`src/rtl/alu_control_seq.sv`:
```
// alu_control_seq: registered ALU control decoder with a multi-cycle MULT/DIV sequencer.
// Latency: 1 cycle from accept to out_valid/alu_control/muldiv_start.
// Backpressure: in_ready drops for the whole BUSY phase; in_valid is ignored while busy.
// Optional feature: define ALU_CTRL_SHIFT_EN to decode the R-type shift functions.
module alu_control_seq #(
    parameter int MUL_CYCLES = 4,
    parameter int DIV_CYCLES = 32
) (
    input  logic       clk_i,
    input  logic       rst_i,
    input  logic       in_valid_i,
    output logic       in_ready_o,
    input  logic [5:0] func_i,
    input  logic [1:0] alu_op_i,
    output logic       out_valid_o,
    output logic [3:0] alu_control_o,
    output logic       err_illegal_func_code_o,
    output logic       err_illegal_alu_op_o,
    output logic       muldiv_start_o,
    output logic       muldiv_is_div_o,
    output logic       muldiv_signed_o,
    output logic       muldiv_busy_o,
    output logic       muldiv_done_o
);

    // Counter must hold the larger of the two reload values.
    localparam int MAX_CYCLES = (MUL_CYCLES > DIV_CYCLES) ? MUL_CYCLES : DIV_CYCLES;
    localparam int CNT_W      = $clog2(MAX_CYCLES + 1);

    // Counter is loaded with N-1 so that BUSY spans exactly N cycles.
    localparam logic [CNT_W-1:0] MUL_LOAD = CNT_W'(MUL_CYCLES - 1);
    localparam logic [CNT_W-1:0] DIV_LOAD = CNT_W'(DIV_CYCLES - 1);
    localparam logic [CNT_W-1:0] CNT_ONE  = CNT_W'(1);

    // ALU select encoding.
    localparam logic [3:0] CTRL_AND    = 4'b0000;
    localparam logic [3:0] CTRL_OR     = 4'b0001;
    localparam logic [3:0] CTRL_ADD    = 4'b0010;
    localparam logic [3:0] CTRL_SUB    = 4'b0110;
    localparam logic [3:0] CTRL_SLT    = 4'b0111;
    localparam logic [3:0] CTRL_NOR    = 4'b1100;
    localparam logic [3:0] CTRL_MULDIV = 4'b1111;
`ifdef ALU_CTRL_SHIFT_EN
    localparam logic [3:0] CTRL_SLL    = 4'b1000;
    localparam logic [3:0] CTRL_SRL    = 4'b1001;
    localparam logic [3:0] CTRL_SRA    = 4'b1010;
`endif

    typedef enum logic [1:0] {
        ST_IDLE = 2'd0,
        ST_BUSY = 2'd1,
        ST_DONE = 2'd2
    } state_t;

    state_t           state_q;
    logic [CNT_W-1:0] cnt_q;
    logic             out_valid_q;
    logic [3:0]       alu_control_q;
    logic             err_func_q;
    logic             err_op_q;
    logic             start_q;
    logic             is_div_q;
    logic             signed_q;
    logic             done_q;

    // Combinational decode of the current request.
    logic [3:0] ctrl_d;
    logic       func_err_d;
    logic       op_err_d;
    logic       is_md_d;
    logic       md_div_d;
    logic       md_signed_d;
    logic       accept;

    // Ready is a pure function of state so upstream sees it without a decode path.
    assign in_ready_o = (state_q != ST_BUSY);
    assign accept     = in_valid_i & in_ready_o;

    // Decode {alu_op, func} into ALU select, error flags and muldiv kind.
    always_comb begin
        ctrl_d      = CTRL_ADD;
        func_err_d  = 1'b0;
        op_err_d    = 1'b0;
        is_md_d     = 1'b0;
        md_div_d    = 1'b0;
        md_signed_d = 1'b0;
        unique case (alu_op_i)
            2'b00: ctrl_d = CTRL_ADD;
            2'b01: ctrl_d = CTRL_SUB;
            2'b10: begin
                unique case (func_i)
                    6'b100000, 6'b100001: ctrl_d = CTRL_ADD;
                    6'b100010, 6'b100011: ctrl_d = CTRL_SUB;
                    6'b100100:            ctrl_d = CTRL_AND;
                    6'b100101:            ctrl_d = CTRL_OR;
                    6'b100111:            ctrl_d = CTRL_NOR;
                    6'b101010, 6'b101011: ctrl_d = CTRL_SLT;
                    6'b001000:            ctrl_d = CTRL_ADD;  // jr uses the adder
                    6'b011000: begin  // MULT
                        ctrl_d      = CTRL_MULDIV;
                        is_md_d     = 1'b1;
                        md_signed_d = 1'b1;
                    end
                    6'b011001: begin  // MULTU
                        ctrl_d  = CTRL_MULDIV;
                        is_md_d = 1'b1;
                    end
                    6'b011010: begin  // DIV
                        ctrl_d      = CTRL_MULDIV;
                        is_md_d     = 1'b1;
                        md_div_d    = 1'b1;
                        md_signed_d = 1'b1;
                    end
                    6'b011011: begin  // DIVU
                        ctrl_d   = CTRL_MULDIV;
                        is_md_d  = 1'b1;
                        md_div_d = 1'b1;
                    end
`ifdef ALU_CTRL_SHIFT_EN
                    6'b000000, 6'b000100: ctrl_d = CTRL_SLL;
                    6'b000010, 6'b000110: ctrl_d = CTRL_SRL;
                    6'b000011, 6'b000111: ctrl_d = CTRL_SRA;
`endif
                    default: begin
                        ctrl_d     = CTRL_ADD;
                        func_err_d = 1'b1;
                    end
                endcase
            end
            default: begin
                // alu_op 11: flag the opcode only, never start the muldiv unit.
                ctrl_d   = CTRL_ADD;
                op_err_d = 1'b1;
            end
        endcase
    end

    // Sequencer FSM plus all registered outputs.
    always_ff @(posedge clk_i) begin
        if (rst_i) begin
            state_q       <= ST_IDLE;
            cnt_q         <= '0;
            out_valid_q   <= 1'b0;
            alu_control_q <= 4'b0000;
            err_func_q    <= 1'b0;
            err_op_q      <= 1'b0;
            start_q       <= 1'b0;
            is_div_q      <= 1'b0;
            signed_q      <= 1'b0;
            done_q        <= 1'b0;
        end else begin
            // Per-accept pulses; cleared on any cycle without an accept.
            out_valid_q <= accept;
            err_func_q  <= accept & func_err_d;
            err_op_q    <= accept & op_err_d;
            start_q     <= accept & is_md_d;
            done_q      <= 1'b0;

            // alu_control holds its last decoded value between accepts.
            if (accept) begin
                alu_control_q <= ctrl_d;
            end

            // A muldiv accept latches the operation kind and loads the counter.
            // Accept can never coincide with BUSY, so this never fights the decrement.
            if (accept && is_md_d) begin
                is_div_q <= md_div_d;
                signed_q <= md_signed_d;
                cnt_q    <= md_div_d ? DIV_LOAD : MUL_LOAD;
            end

            unique case (state_q)
                ST_IDLE: begin
                    if (accept && is_md_d) begin
                        state_q <= ST_BUSY;
                    end
                end
                ST_BUSY: begin
                    // Counter parks at zero; it is only reloaded by a new start.
                    if (cnt_q == '0) begin
                        state_q <= ST_DONE;
                        done_q  <= 1'b1;
                    end else begin
                        cnt_q <= cnt_q - CNT_ONE;
                    end
                end
                ST_DONE: begin
                    // Back-to-back muldiv may be accepted in the DONE cycle.
                    state_q <= (accept && is_md_d) ? ST_BUSY : ST_IDLE;
                end
                default: state_q <= ST_IDLE;
            endcase
        end
    end

    assign out_valid_o             = out_valid_q;
    assign alu_control_o           = alu_control_q;
    assign err_illegal_func_code_o = err_func_q;
    assign err_illegal_alu_op_o    = err_op_q;
    assign muldiv_start_o          = start_q;
    assign muldiv_is_div_o         = is_div_q;
    assign muldiv_signed_o         = signed_q;
    assign muldiv_busy_o           = (state_q == ST_BUSY);
    assign muldiv_done_o           = done_q;

endmodule

```
`config.mk`:
```
export PLATFORM = asap7
export DESIGN_NAME = alu_control_seq
export DESIGN_NICKNAME = d
export VERILOG_FILES = /design/src/rtl/alu_control_seq.sv
export SDC_FILE = /design/constraint.sdc
export NUM_CORES = 1
export LEC_CHECK = 0
export BUFFER_PORTS_ARGS = -buffer_cell BUFx4_ASAP7_75t_R
export CORE_ASPECT_RATIO = 1.25
export CORE_MARGIN = 1.5
export CORE_UTILIZATION = 35
export CORNER = TC
export CTS_CLUSTER_SIZE = 40
export DETAILED_ROUTE_END_ITERATION = 12
export SLEW_MARGIN = 20
export SYNTH_ARGS = -nofsm -noshare
export SYNTH_HDL_FRONTEND = slang
export SYNTH_SLANG_ARGS = --single-unit
```
`constraint.sdc`:
```
# times in ps, capacitances in fF
create_clock -name clk_i -period 285 [get_ports clk_i]
set_input_delay 71.25 -clock clk_i [delete_from_list [all_inputs] [get_ports clk_i]]
set_output_delay 71.25 -clock clk_i [all_outputs]
set_load 1 [all_outputs]
```
==> key figures, run 1 <==
Run status
  – Outcome: completed

Placement
  – IO buf count: 23
  – Placed cell count: 184
  – Routability congestion estimate: 0.485
  – HPWL after detailed placement: approximately 230 um

Logic synthesis
  – Post-synth top area share: 0.402
  – Synth Register Bits: 19
  – Primary FF master, synth: DFFHQNx1
  – Synth top cells by count: INVx1, DFFHQNx1, AND3x1
  – Avg Synthesized Cell Area: between 0.1 and 0.15 um2
  – Post-synth ARST share: 0
  – Syn Inst Count: 113
  – Syn_nets: roughly 120
  – Post-synth top area cell: DFFHQNx1
  – Register area share after synthesis: 0.402
  – Mapped Area: 13.8 um2
  – Distinct cells, synth: 27
  – Count leader, synth: INVx1
  – Yosys warnings: 1
  – Largest cells by area after synthesis: DFFHQNx1, AND3x1, INVx1

Die
  – Initial core utilization: 0.367
  – Ports: 24
  – Die height: between 10 and 15 um
  – Full die area: 86.3 um2
  – Core area: 37.5 um2
  – Chip Width: 8.61 um
  – Row cnt: 25

GRT
  – Overflow after GRT: 0
  – First-pass GRT wire length: 465 um
  – Pin count of the biggest net entering global routing: 12
  – Vias in the first global route: 1009
  – Tot GR Track Use: 0.0416

Clock network
  – Post-CTS Hold Fix Bufs: 0
  – CTS resizes: 0
  – Cts bufs inserted: 3
  – Clock sink count: 19
  – Clk Latency, worst-skew pair: 46 ps
  – Clock transition at path regs: between 30 and 40 ps
  – Maximum root-to-sink buffer count: 2
  – Clk root buf: BUFx2
  – Post-CTS Setup Bufs: 0
  – CTS tree: built
  – Htree depth: 1

Timing
  – Worst rel slew slack: 0.794
  – Slew Viols, Final: 0
  – # setup viols final: 0
  – Maximum clock rate: roughly 3700 MHz
  – WHS: between 30 and 40 ps
  – TNS Setup: 0 ps
  – Clock Skew: 3.51 ps
  – RSZ-0062 raised after global routing: false
  – Slew @ Worst Pin: 65.9 ps
  – Period utilization: 0.958
  – Tmin final: 273 ps
  – Fin. Hold Viols: 0

Detailed routing
  – DRC errors left: 0
  – Post-DR vias/cell: 5.57
  – Final wirelength: about 280 um
  – Initial DRC Count: 25
  – Via count: 1048
  – Detailed Routing Iterations Pass 1: 3
  – WL/cell: 1.48 um
  – Post-route ant nets: 0

Power
  – Pleak: about 17 nW
  – Peak supply drop: 0.00290 V
  – Pwr Total: 137 uW
  – Cell Pwr Density: 7740 nW/um2

Final layout
  – Max FFs per register: 6
  – Fillers: 221
  – Antenna Cells: 0
  – Area Growth Syn to Fin: 28.2%
  – Non-Filler Instances: roughly 190
  – # nets final: 150
  – Reg with most FFs: cnt_q
  – Share of layout cells above drive strength 1: 0.384

Setup path
  – CP required: 214 ps
  – Worst Setup Path Type: flip-flop to output port
  – Cell-by-cell trace of the critical path: INVx3 > NAND2x2 > INVx5 > BUFx4
  – CP max stage cell: DFFHQNx1
  – Max incr delay on CP: 80 ps
  – Setup crit start kind: flip-flop
  – Crit Path Max Fanout: 6
  – Worst EP arrival: 202 ps
  – CP endpoint kind: output port

Worst hold path
  – Worst Hold Class: primary input to flip-flop

Flow run
  – Max cap viols: 0
-- per-stage QoR --
step           setup slack, ps   util  cell area, um2
2_1_floorplan             63.2      -            13.8
3_3_place_gp              23.9  0.463            17.4
3_5_place_dp              19.0  0.463            17.4
4_1_cts                   12.0  0.471            17.7
5_1_grt                   3.78  0.471            17.7
6_report                  11.9  0.471            17.7
-- routing by layer --
metal | share of wire | routed length (um) | up-vias | GRT usage
M7 | 0 | 0 | - | 0
M6 | 0 | 0 | 0 | 0
M5 | 0.065 | 18 | 0 | 0.0274
M4 | 0.082 | 23 | 16 | 0.0120
M3 | 0.51 | 143 | 58 | 0.0858
M2 | 0.34 | 94 | 537 | 0.0776
M1 | - | - | 437 | -
-- worst paths after layout --
check	startpoint	end	slack, ps	cells past startpoint
setup / recovery	state_q[0]	muldiv_busy_o	12	4
hold reg to reg	cnt_q[5]	state_q[1]	59	1
setup reg to reg	state_q[0]	cnt_q[4]	50	4
hold / removal	rst_i	cnt_q[3]	39	2
-- power breakdown --
part / internal (mW) / switching (mW) / total (mW)
Clock: 0.0144 / 0.0246 / 0.0389
Sequential: 0.0795 / 0.000527 / 0.0801
Combinational: 0.00901 / 0.00892 / 0.0179
-- worst max-delay path: cells and delay by family, from the launching register on --
family / cells / cell delay [ps]
buffers and inverters: 3 / 52
DFF: 1 / 80
and+or+nand+nor: 1 / 23
-- cell families (layout without fill, tap and decap cells) --
group | count (synthesis) | in the layout | share of synthesized area
AO/OA/AOI/OAI | 28 | 28 | 0.223
AND/OR/NAND/NOR | 39 | 39 | 0.268
flip-flops | 19 | 19 | 0.402
buffers and inverters | 27 | 52 | 0.107
-- layout make-up --
class / instances / area, um2 / share of cell area
timing repair buffer: 24 / 2.43 / 0.138
clock buffer: 4 / 0.292 / 0.0165
tap: 50 / 1.46 / 0.0824
sequential: 19 / 5.54 / 0.313
multi-input combinational: 67 / 6.78 / 0.383
inverter: 24 / 1.18 / 0.0668
-- placed cells by master, fill, tap and decap left out --
cell       n
AND2x2     6
AND3x1    10
AND3x2     2
AND4x1     3
AND4x2     1
AND5x1     1
AO21x1     8
AO221x1    2
AO32x1     2
AO32x2     1
AOI21x1    3
AOI22x1    2
BUFx2      4
BUFx3      1
BUFx4     23
DFFHQNx1  19
INVx1     20
INVx2      1
INVx3      2
INVx5      1
NAND2x1    5
NAND2x2    1
NAND3x1    1
NOR2x1     3
OA211x2    4
OA21x2     6
OR3x1      5
OR5x1      1
(Power assumes the default switching activity.)
==> inputs of run 2 (changes only) <==
--- a/config.mk
+++ b/config.mk
@@ -5,13 +5,14 @@
 export SDC_FILE = /design/constraint.sdc
 export NUM_CORES = 1
 export LEC_CHECK = 0
-export BUFFER_PORTS_ARGS = -buffer_cell BUFx4_ASAP7_75t_R
+export ABC_AREA = 1
 export CORE_ASPECT_RATIO = 1.25
 export CORE_MARGIN = 1.5
 export CORE_UTILIZATION = 35
 export CORNER = TC
 export CTS_CLUSTER_SIZE = 40
 export DETAILED_ROUTE_END_ITERATION = 12
+export DONT_BUFFER_PORTS = 1
 export SLEW_MARGIN = 20
 export SYNTH_ARGS = -nofsm -noshare
 export SYNTH_HDL_FRONTEND = slang
==> constraint.sdc (replaced) <==
# times in ps, capacitances in fF
create_clock -name clk_i -period 285 [get_ports clk_i]
set_input_delay 14.25 -clock clk_i [delete_from_list [all_inputs] [get_ports clk_i]]
set_output_delay 14.25 -clock clk_i [all_outputs]
set_load 1 [all_outputs]
==> key figures, run 2 <==
Flow run
  – Max cap viols: 0 (unchanged)

Final layout
  – Reg with most FFs: cnt_q (unchanged)
  – Commonest non-fill, non-tap cells in the layout: INVx1, BUFx2, DFFHQNx1 (was BUFx4, INVx1, DFFHQNx1)
  – Multi-input gate area: 9.30 um2 (was 6.78 um2)
  – Most common cell after layout, fill and taps aside: INVx1 (was BUFx4)
  – # nets final: 166 (was 150)
  – Max FFs per register: 6 (unchanged)
  – Reg area: 5.54 um2 (unchanged)
  – Antenna Cells: 0 (unchanged)
  – Share of layout cells above drive strength 1: 0.286 (was 0.384)
  – Area Growth Syn to Fin: 19.1% (was 28.2%)
  – Fillers: 238 (was 221)

Power
  – Peak supply drop: 0.00153 V (was 0.00290 V)
  – Cell Pwr Density: 7120 nW/um2 (was 7740 nW/um2)
  – Pleak: 16.0 nW (was 17.3 nW)

Setup path
  – Crit Path Max Fanout: 7 (was 6)
  – Worst EP arrival: 270 ps (was 202 ps)
  – Top delay family on crit path: simple AND/OR/NAND/NOR gates (was flip-flops)
  – CP required: 323 ps (was 214 ps)
  – CP endpoint kind: flip-flop (was output port)
  – Cell-by-cell trace of the critical path: NAND2x2 > NOR3x2 > AOI21x1 > NOR3x1 > NOR2x2 (was INVx3 > NAND2x2 > INVx5 > BUFx4)
  – Worst Setup Path Type: flip-flop to flip-flop (was flip-flop to output port)
  – CP max stage cell: DFFHQNx1 (unchanged)
  – R2R Setup Slk: 52 ps (was 50 ps)
  – Max incr delay on CP: 77 ps (was 80 ps)
  – CP Buf/Inv Count: 0 (was 3)
  – Setup crit start kind: flip-flop (unchanged)

Detailed routing
  – Via count: 1082 (was 1048)
  – Final wirelength: 287 um (was 279 um)
  – WL/cell: 1.38 um (was 1.48 um)
  – DR WL M3: 140 um (was 143 um)
  – DRC errors left: 0 (unchanged)
  – Post-DR vias/cell: 5.20 (was 5.57)
  – Detailed Routing Iterations Pass 1: 2 (was 3)
  – M4 WL post-DR: 24 um (was 23 um)
  – Initial DRC Count: 8 (was 25)
  – M2 wire length: 101 um (was 94 um)
  – Post-route ant nets: 0 (unchanged)

Placement
  – HPWL after detailed placement: 236 um (was 226 um)
  – Pre-CTS setup slack: 50.1 ps (was 19.0 ps)
  – Routability congestion estimate: 0.486 (was 0.485)
  – IO buf count: 0 (was 23)

Timing
  – # setup viols final: 0 (unchanged)
  – Slew Viols, Final: 0 (unchanged)
  – WHS: 3.62 ps (was 39.3 ps)
  – Tmin final: 233 ps (was 273 ps)
  – TNS Setup: 0 ps (unchanged)
  – Fin. Hold Viols: 0 (unchanged)
  – Period utilization: 0.816 (was 0.958)
  – Maximum clock rate: 4300 MHz (was 3660 MHz)
  – Worst rel slew slack: 0.761 (was 0.794)
  – Slew @ Worst Pin: 76.6 ps (was 65.9 ps)
  – PnR worst setup slack: 52.4 ps (was 11.9 ps)
  – RSZ-0062 raised after global routing: false (unchanged)
  – Clock Skew: 3.87 ps (was 3.51 ps)

Die
  – Ports: 24 (unchanged)
  – Die height: 10.6 um (was 10.0 um)
  – Row cnt: 27 (was 25)
  – Full die area: 96.6 um2 (was 86.3 um2)
  – Core area: 44.1 um2 (was 37.5 um2)
  – Chip Width: 9.10 um (was 8.61 um)
  – Initial core utilization: 0.369 (was 0.367)

Logic synthesis
  – Largest cells by area after synthesis: DFFHQNx1, AOI21x1, NOR2x1 (was DFFHQNx1, AND3x1, INVx1)
  – Distinct cells, synth: 26 (was 27)
  – Primary FF master, synth: DFFHQNx1 (unchanged)
  – Synth Register Bits: 19 (unchanged)
  – Yosys warnings: 1 (unchanged)
  – Synth top cells by count: INVx1, DFFHQNx1, NOR2x1 (was INVx1, DFFHQNx1, AND3x1)
  – Post-synth top area cell: DFFHQNx1 (unchanged)
  – Syn_nets: 144 (was 124)
  – Avg Synthesized Cell Area: 0.122 um2 (about the same)
  – Syn Inst Count: 133 (was 113)
  – Mapped Area: 16.3 um2 (was 13.8 um2)
  – Count leader, synth: INVx1 (unchanged)
  – Register area share after synthesis: 0.341 (was 0.402)
  – Post-synth top area share: 0.341 (was 0.402)
  – Post-synth ARST share: 0 (unchanged)

Clock network
  – CTS tree: built (unchanged)
  – Clk root buf: BUFx2 (unchanged)
  – Clock sink count: 19 (unchanged)
  – Cts bufs inserted: 3 (unchanged)
  – Maximum root-to-sink buffer count: 2 (unchanged)
  – Clock transition at path regs: 33 ps (about the same)
  – Htree depth: 1 (unchanged)
  – Clk Latency, worst-skew pair: 46 ps (about the same)

GRT
  – Gr busiest metal: M3 (unchanged)
  – Pin count of the biggest net entering global routing: 14 (was 12)
  – First-pass GRT wire length: 472 um (was 465 um)
  – Tot GR Track Use: 0.0389 (was 0.0416)
  – Grt M4 use: 0.0176 (was 0.0120)
  – M3 usage: 0.0786 (was 0.0858)
  – Overflow after GRT: 0 (unchanged)
  – M2 Usage GRT: 0.0732 (was 0.0776)
  – Vias in the first global route: 1080 (was 1009)

Worst hold path
  – Worst Hold Class: primary input to flip-flop (unchanged)

Run status
  – Outcome: completed (unchanged)
==> run 2: report_power, final <==
| part | internal [mW] | total, mW | switching [mW] |
|---|---|---|---|
| Sequential | 0.0796 | 0.0802 | 0.000660 |
| Combinational | 0.00724 | 0.0190 | 0.0118 |
| Clock | 0.0143 | 0.0385 | 0.0242 |
==> run 2: repair_timing <==
action                    4_1_cts  5_1_grt
gates resized for setup         0        0
hold buffers                   17        1
setup buffers                   0        0
hold endpoints to repair       19        1
==> run 2: cell type report <==
class	count	area share
clock buffers	4	0.0151
inverters	29	0.0693
multi-input cells	84	0.480
flip-flops and latches	19	0.286
well taps	54	0.0813
repair buffers	18	0.0678
==> run 2: layer usage <==
layer / part of all wire / vias to the layer above
M1: - / 465
M2: 0.35 / 562
M3: 0.49 / 38
M4: 0.084 / 17
M5: 0.073 / 0
M6: 0 / 0
M7: 0 / -
==> run 2: logic make-up (layout without fill, tap and decap cells) <==
kind of cell | after synthesis | in the layout | synth area share
AND/OR/NAND/NOR | 49 | 49 | 0.320
AO/OA/AOI/OAI | 33 | 33 | 0.232
buffers and inverters | 30 | 51 | 0.0870
flip-flops | 19 | 19 | 0.341
XOR/XNOR | 2 | 2 | 0.0197
==> run 2: metrics by stage <==
stage / utilization / cells / cell area [um2] / power, mW
after floorplan: - / 133 / 16.3 / 0.0977
after global placement: 0.403 / 186 / 17.8 / 0.0978
after detailed placement: 0.403 / 186 / 17.8 / 0.0979
after CTS: 0.438 / 207 / 19.3 / 0.138
after global routing: 0.439 / 208 / 19.4 / 0.142
final: 0.439 / 208 / 19.4 / 0.138
==> run 2: worst register-to-register path: cells and delay by family, from the launching register on <==
family	cells	stage delay (ps)
AO/OA/AOI/OAI	1	44
AND/OR/NAND/NOR	4	103
flip-flops	1	77
==> run 2: final timing paths <==
kind,startpoint,end,depth (start not counted)
worst min register to register,muldiv_signed_o,muldiv_signed_o,1
worst max register to register,cnt_q[0],cnt_q[1],5
worst max-delay path,cnt_q[0],cnt_q[1],5
worst min-delay path,func_i[5],err_illegal_func_code_o,3
==> inputs of run 3 (changes only) <==
==> constraint.sdc (replaced) <==
# times in ps, capacitances in fF
create_clock -name clk_i -period 210 [get_ports clk_i]
set_input_delay 10.5 -clock clk_i [delete_from_list [all_inputs] [get_ports clk_i]]
set_output_delay 10.5 -clock clk_i [all_outputs]
set_load 1 [all_outputs]
==> key figures, run 3 (synthesis results as in run 2) <==
Power
  – Peak supply drop: 0.00190 V (was 0.00153 V)
  – Cell Pwr Density: 9250 nW/um2 (was 7120 nW/um2)
  – Seq pwr share: 0.572 (was 0.582)
  – Clk pwr share: 0.277 (was 0.280)
  – Switch share: 0.267 (was 0.266)
  – Net Switching: 50.8 uW (was 36.6 uW)
  – Combinational group share of total power: 0.150 (was 0.138)
  – Pwr Total: 190 uW (was 138 uW)
  – Cell Int Power: 139 uW (was 101 uW)
  – Pleak: 18.4 nW (was 16.0 nW)

Final layout
  – Reg with most FFs: cnt_q (unchanged)
  – Fillers: 238 (unchanged)
  – Max FFs per register: 6 (unchanged)
  – Commonest non-fill, non-tap cells in the layout: INVx1, BUFx2, DFFHQNx1 (unchanged)
  – Final Cell Area: 20.5 um2 (was 19.4 um2)
  – Antenna Cells: 0 (unchanged)
  – Share of layout cells above drive strength 1: 0.341 (was 0.286)
  – Most common cell after layout, fill and taps aside: INVx1 (unchanged)
  – # nets final: 179 (was 166)
  – Area Growth Syn to Fin: 26.3% (was 19.1%)
  – Final Util: 0.466 (was 0.439)

Setup path
  – Worst Setup Path Type: flip-flop to flip-flop (unchanged)
  – Crit Path Max Fanout: 7 (unchanged)
  – Setup crit start kind: flip-flop (unchanged)
  – CP endpoint kind: flip-flop (unchanged)
  – CP required: 248 ps (was 323 ps)
  – Worst EP arrival: 247 ps (was 270 ps)

Detailed routing
  – Post-DR vias/cell: 5.47 (was 5.20)
  – DRC errors left: 0 (unchanged)
  – Detailed Routing Iterations Pass 1: 1 (was 2)
  – Final wirelength: 301 um (was 287 um)
  – Via count: 1208 (was 1082)
  – Post-route ant nets: 0 (unchanged)
  – WL/cell: 1.36 um (was 1.38 um)
  – Initial DRC Count: 0 (was 8)

Run status
  – Outcome: completed (unchanged)

Clock network
  – Clk Latency, worst-skew pair: 46 ps (about the same)
  – Clock transition at path regs: 33 ps (about the same)
  – Htree depth: 1 (unchanged)
  – CTS resizes: 0 (unchanged)
  – Cts bufs inserted: 3 (unchanged)
  – Clock sink count: 19 (unchanged)
  – Clk root buf: BUFx2 (unchanged)
  – Maximum root-to-sink buffer count: 2 (unchanged)
  – CTS tree: built (unchanged)

Die
  – Initial core utilization: 0.369 (unchanged)
  – Ports: 24 (unchanged)
  – Row cnt: 27 (unchanged)
  – Die height: 10.6 um (unchanged)
  – Core area: 44.1 um2 (unchanged)
  – Full die area: 96.6 um2 (unchanged)
  – Chip Width: 9.10 um (unchanged)

Timing
  – PnR worst setup slack: 1.72 ps (was 52.4 ps)
  – RSZ-0062 raised after global routing: true (was false)
  – WHS: 1.63 ps (was 3.62 ps)
  – Fin. Hold Viols: 0 (unchanged)
  – Slew Viols, Final: 0 (unchanged)
  – Worst rel slew slack: 0.758 (was 0.761)
  – Slew @ Worst Pin: 77.4 ps (was 76.6 ps)
  – # setup viols final: 0 (unchanged)
  – Period utilization: 0.992 (was 0.816)
  – Tmin final: 208 ps (was 233 ps)
  – Maximum clock rate: 4800 MHz (was 4300 MHz)
  – Clock Skew: 3.62 ps (was 3.87 ps)

GRT
  – First-pass GRT wire length: 494 um (was 472 um)
  – Pin count of the biggest net entering global routing: 14 (unchanged)
  – Overflow after GRT: 0 (unchanged)
  – Tot GR Track Use: 0.0411 (was 0.0389)
  – Vias in the first global route: 1186 (was 1080)

Placement
  – Pre-CTS setup slack: -0.861 ps (was 50.1 ps)
  – Routability congestion estimate: 0.478 (was 0.486)
  – Area of placed instances: 19.0 um2 (was 17.8 um2)
  – HPWL after detailed placement: 247 um (was 236 um)
  – IO buf count: 0 (unchanged)

Flow run
  – Max cap viols: 0 (unchanged)

Worst hold path
  – Worst Hold Class: primary input to flip-flop (unchanged)
==> run 3: cell types whose count changed in the layout (fill, tap and decap cells not counted) <==
cell,delta
BUFx2,-2
BUFx3,+15
==> run 3: path summary, 6_finish.rpt <==
path | cells past startpoint | to | startpoint | slack (ps)
worst max-delay path | 5 | cnt_q[1] | cnt_q[3] | 2
worst min-delay path | 4 | out_valid_o | in_valid_i | 2
worst max register to register | 5 | cnt_q[1] | cnt_q[3] | 2
worst min register to register | 1 | muldiv_signed_o | muldiv_signed_o | 52
==> run 3: metal layers <==
layer	wire length [um]	GRT usage	up-vias
M5	19	0.0198	0
M3	156	0.0926	60
M7	0	0	-
M2	101	0.0678	639
M1	-	-	491
M4	24	0.0176	18
M6	0	0	0
==> run 3: power by group through the flow <==
stage	clock [mW]	sequential (mW)	combinational, mW
finish	0.0526	0.109	0.0286
floorplan	0	0.114	0.0191
global placement	0	0.114	0.0214
CTS	0.0532	0.109	0.0284
detailed placement	0	0.114	0.0215
global route	0.0563	0.109	0.0303
==> run 3: through the flow <==
stage               instances  TNS, ps
finish                    221        0
detailed placement        200   -0.861
global placement          200        0
floorplan                 133    -43.6
CTS                       219        0
global route              221    -13.0
==> run 3: area by class of cell <==
| type | instances | area [um2] | area share |
|---|---|---|---|
| Clock buffer | 4 | 0.292 | 0.0142 |
| Inverter | 29 | 1.34 | 0.0653 |
| Multi-Input combinational cell | 84 | 9.30 | 0.453 |
| Sequential cell | 19 | 5.54 | 0.270 |
| Tap cell | 54 | 1.57 | 0.0767 |
| Timing Repair Buffer | 31 | 2.48 | 0.121 |
==> run 3: repair_timing <==
action                                  4_1_cts  5_1_grt
hold buffers                                 15        1
endpoints found under the hold margin        19        1
endpoints found under the setup margin        0        7
setup buffers                                 0        1
==> run 3: worst max-delay path, cell delays in order (launching register included) <==
cell and delay, ps:
DFFHQNx1 61, NAND2x1 30, NOR3x2 22, AOI21x1 42, NOR3x1 31, NOR2x2 13
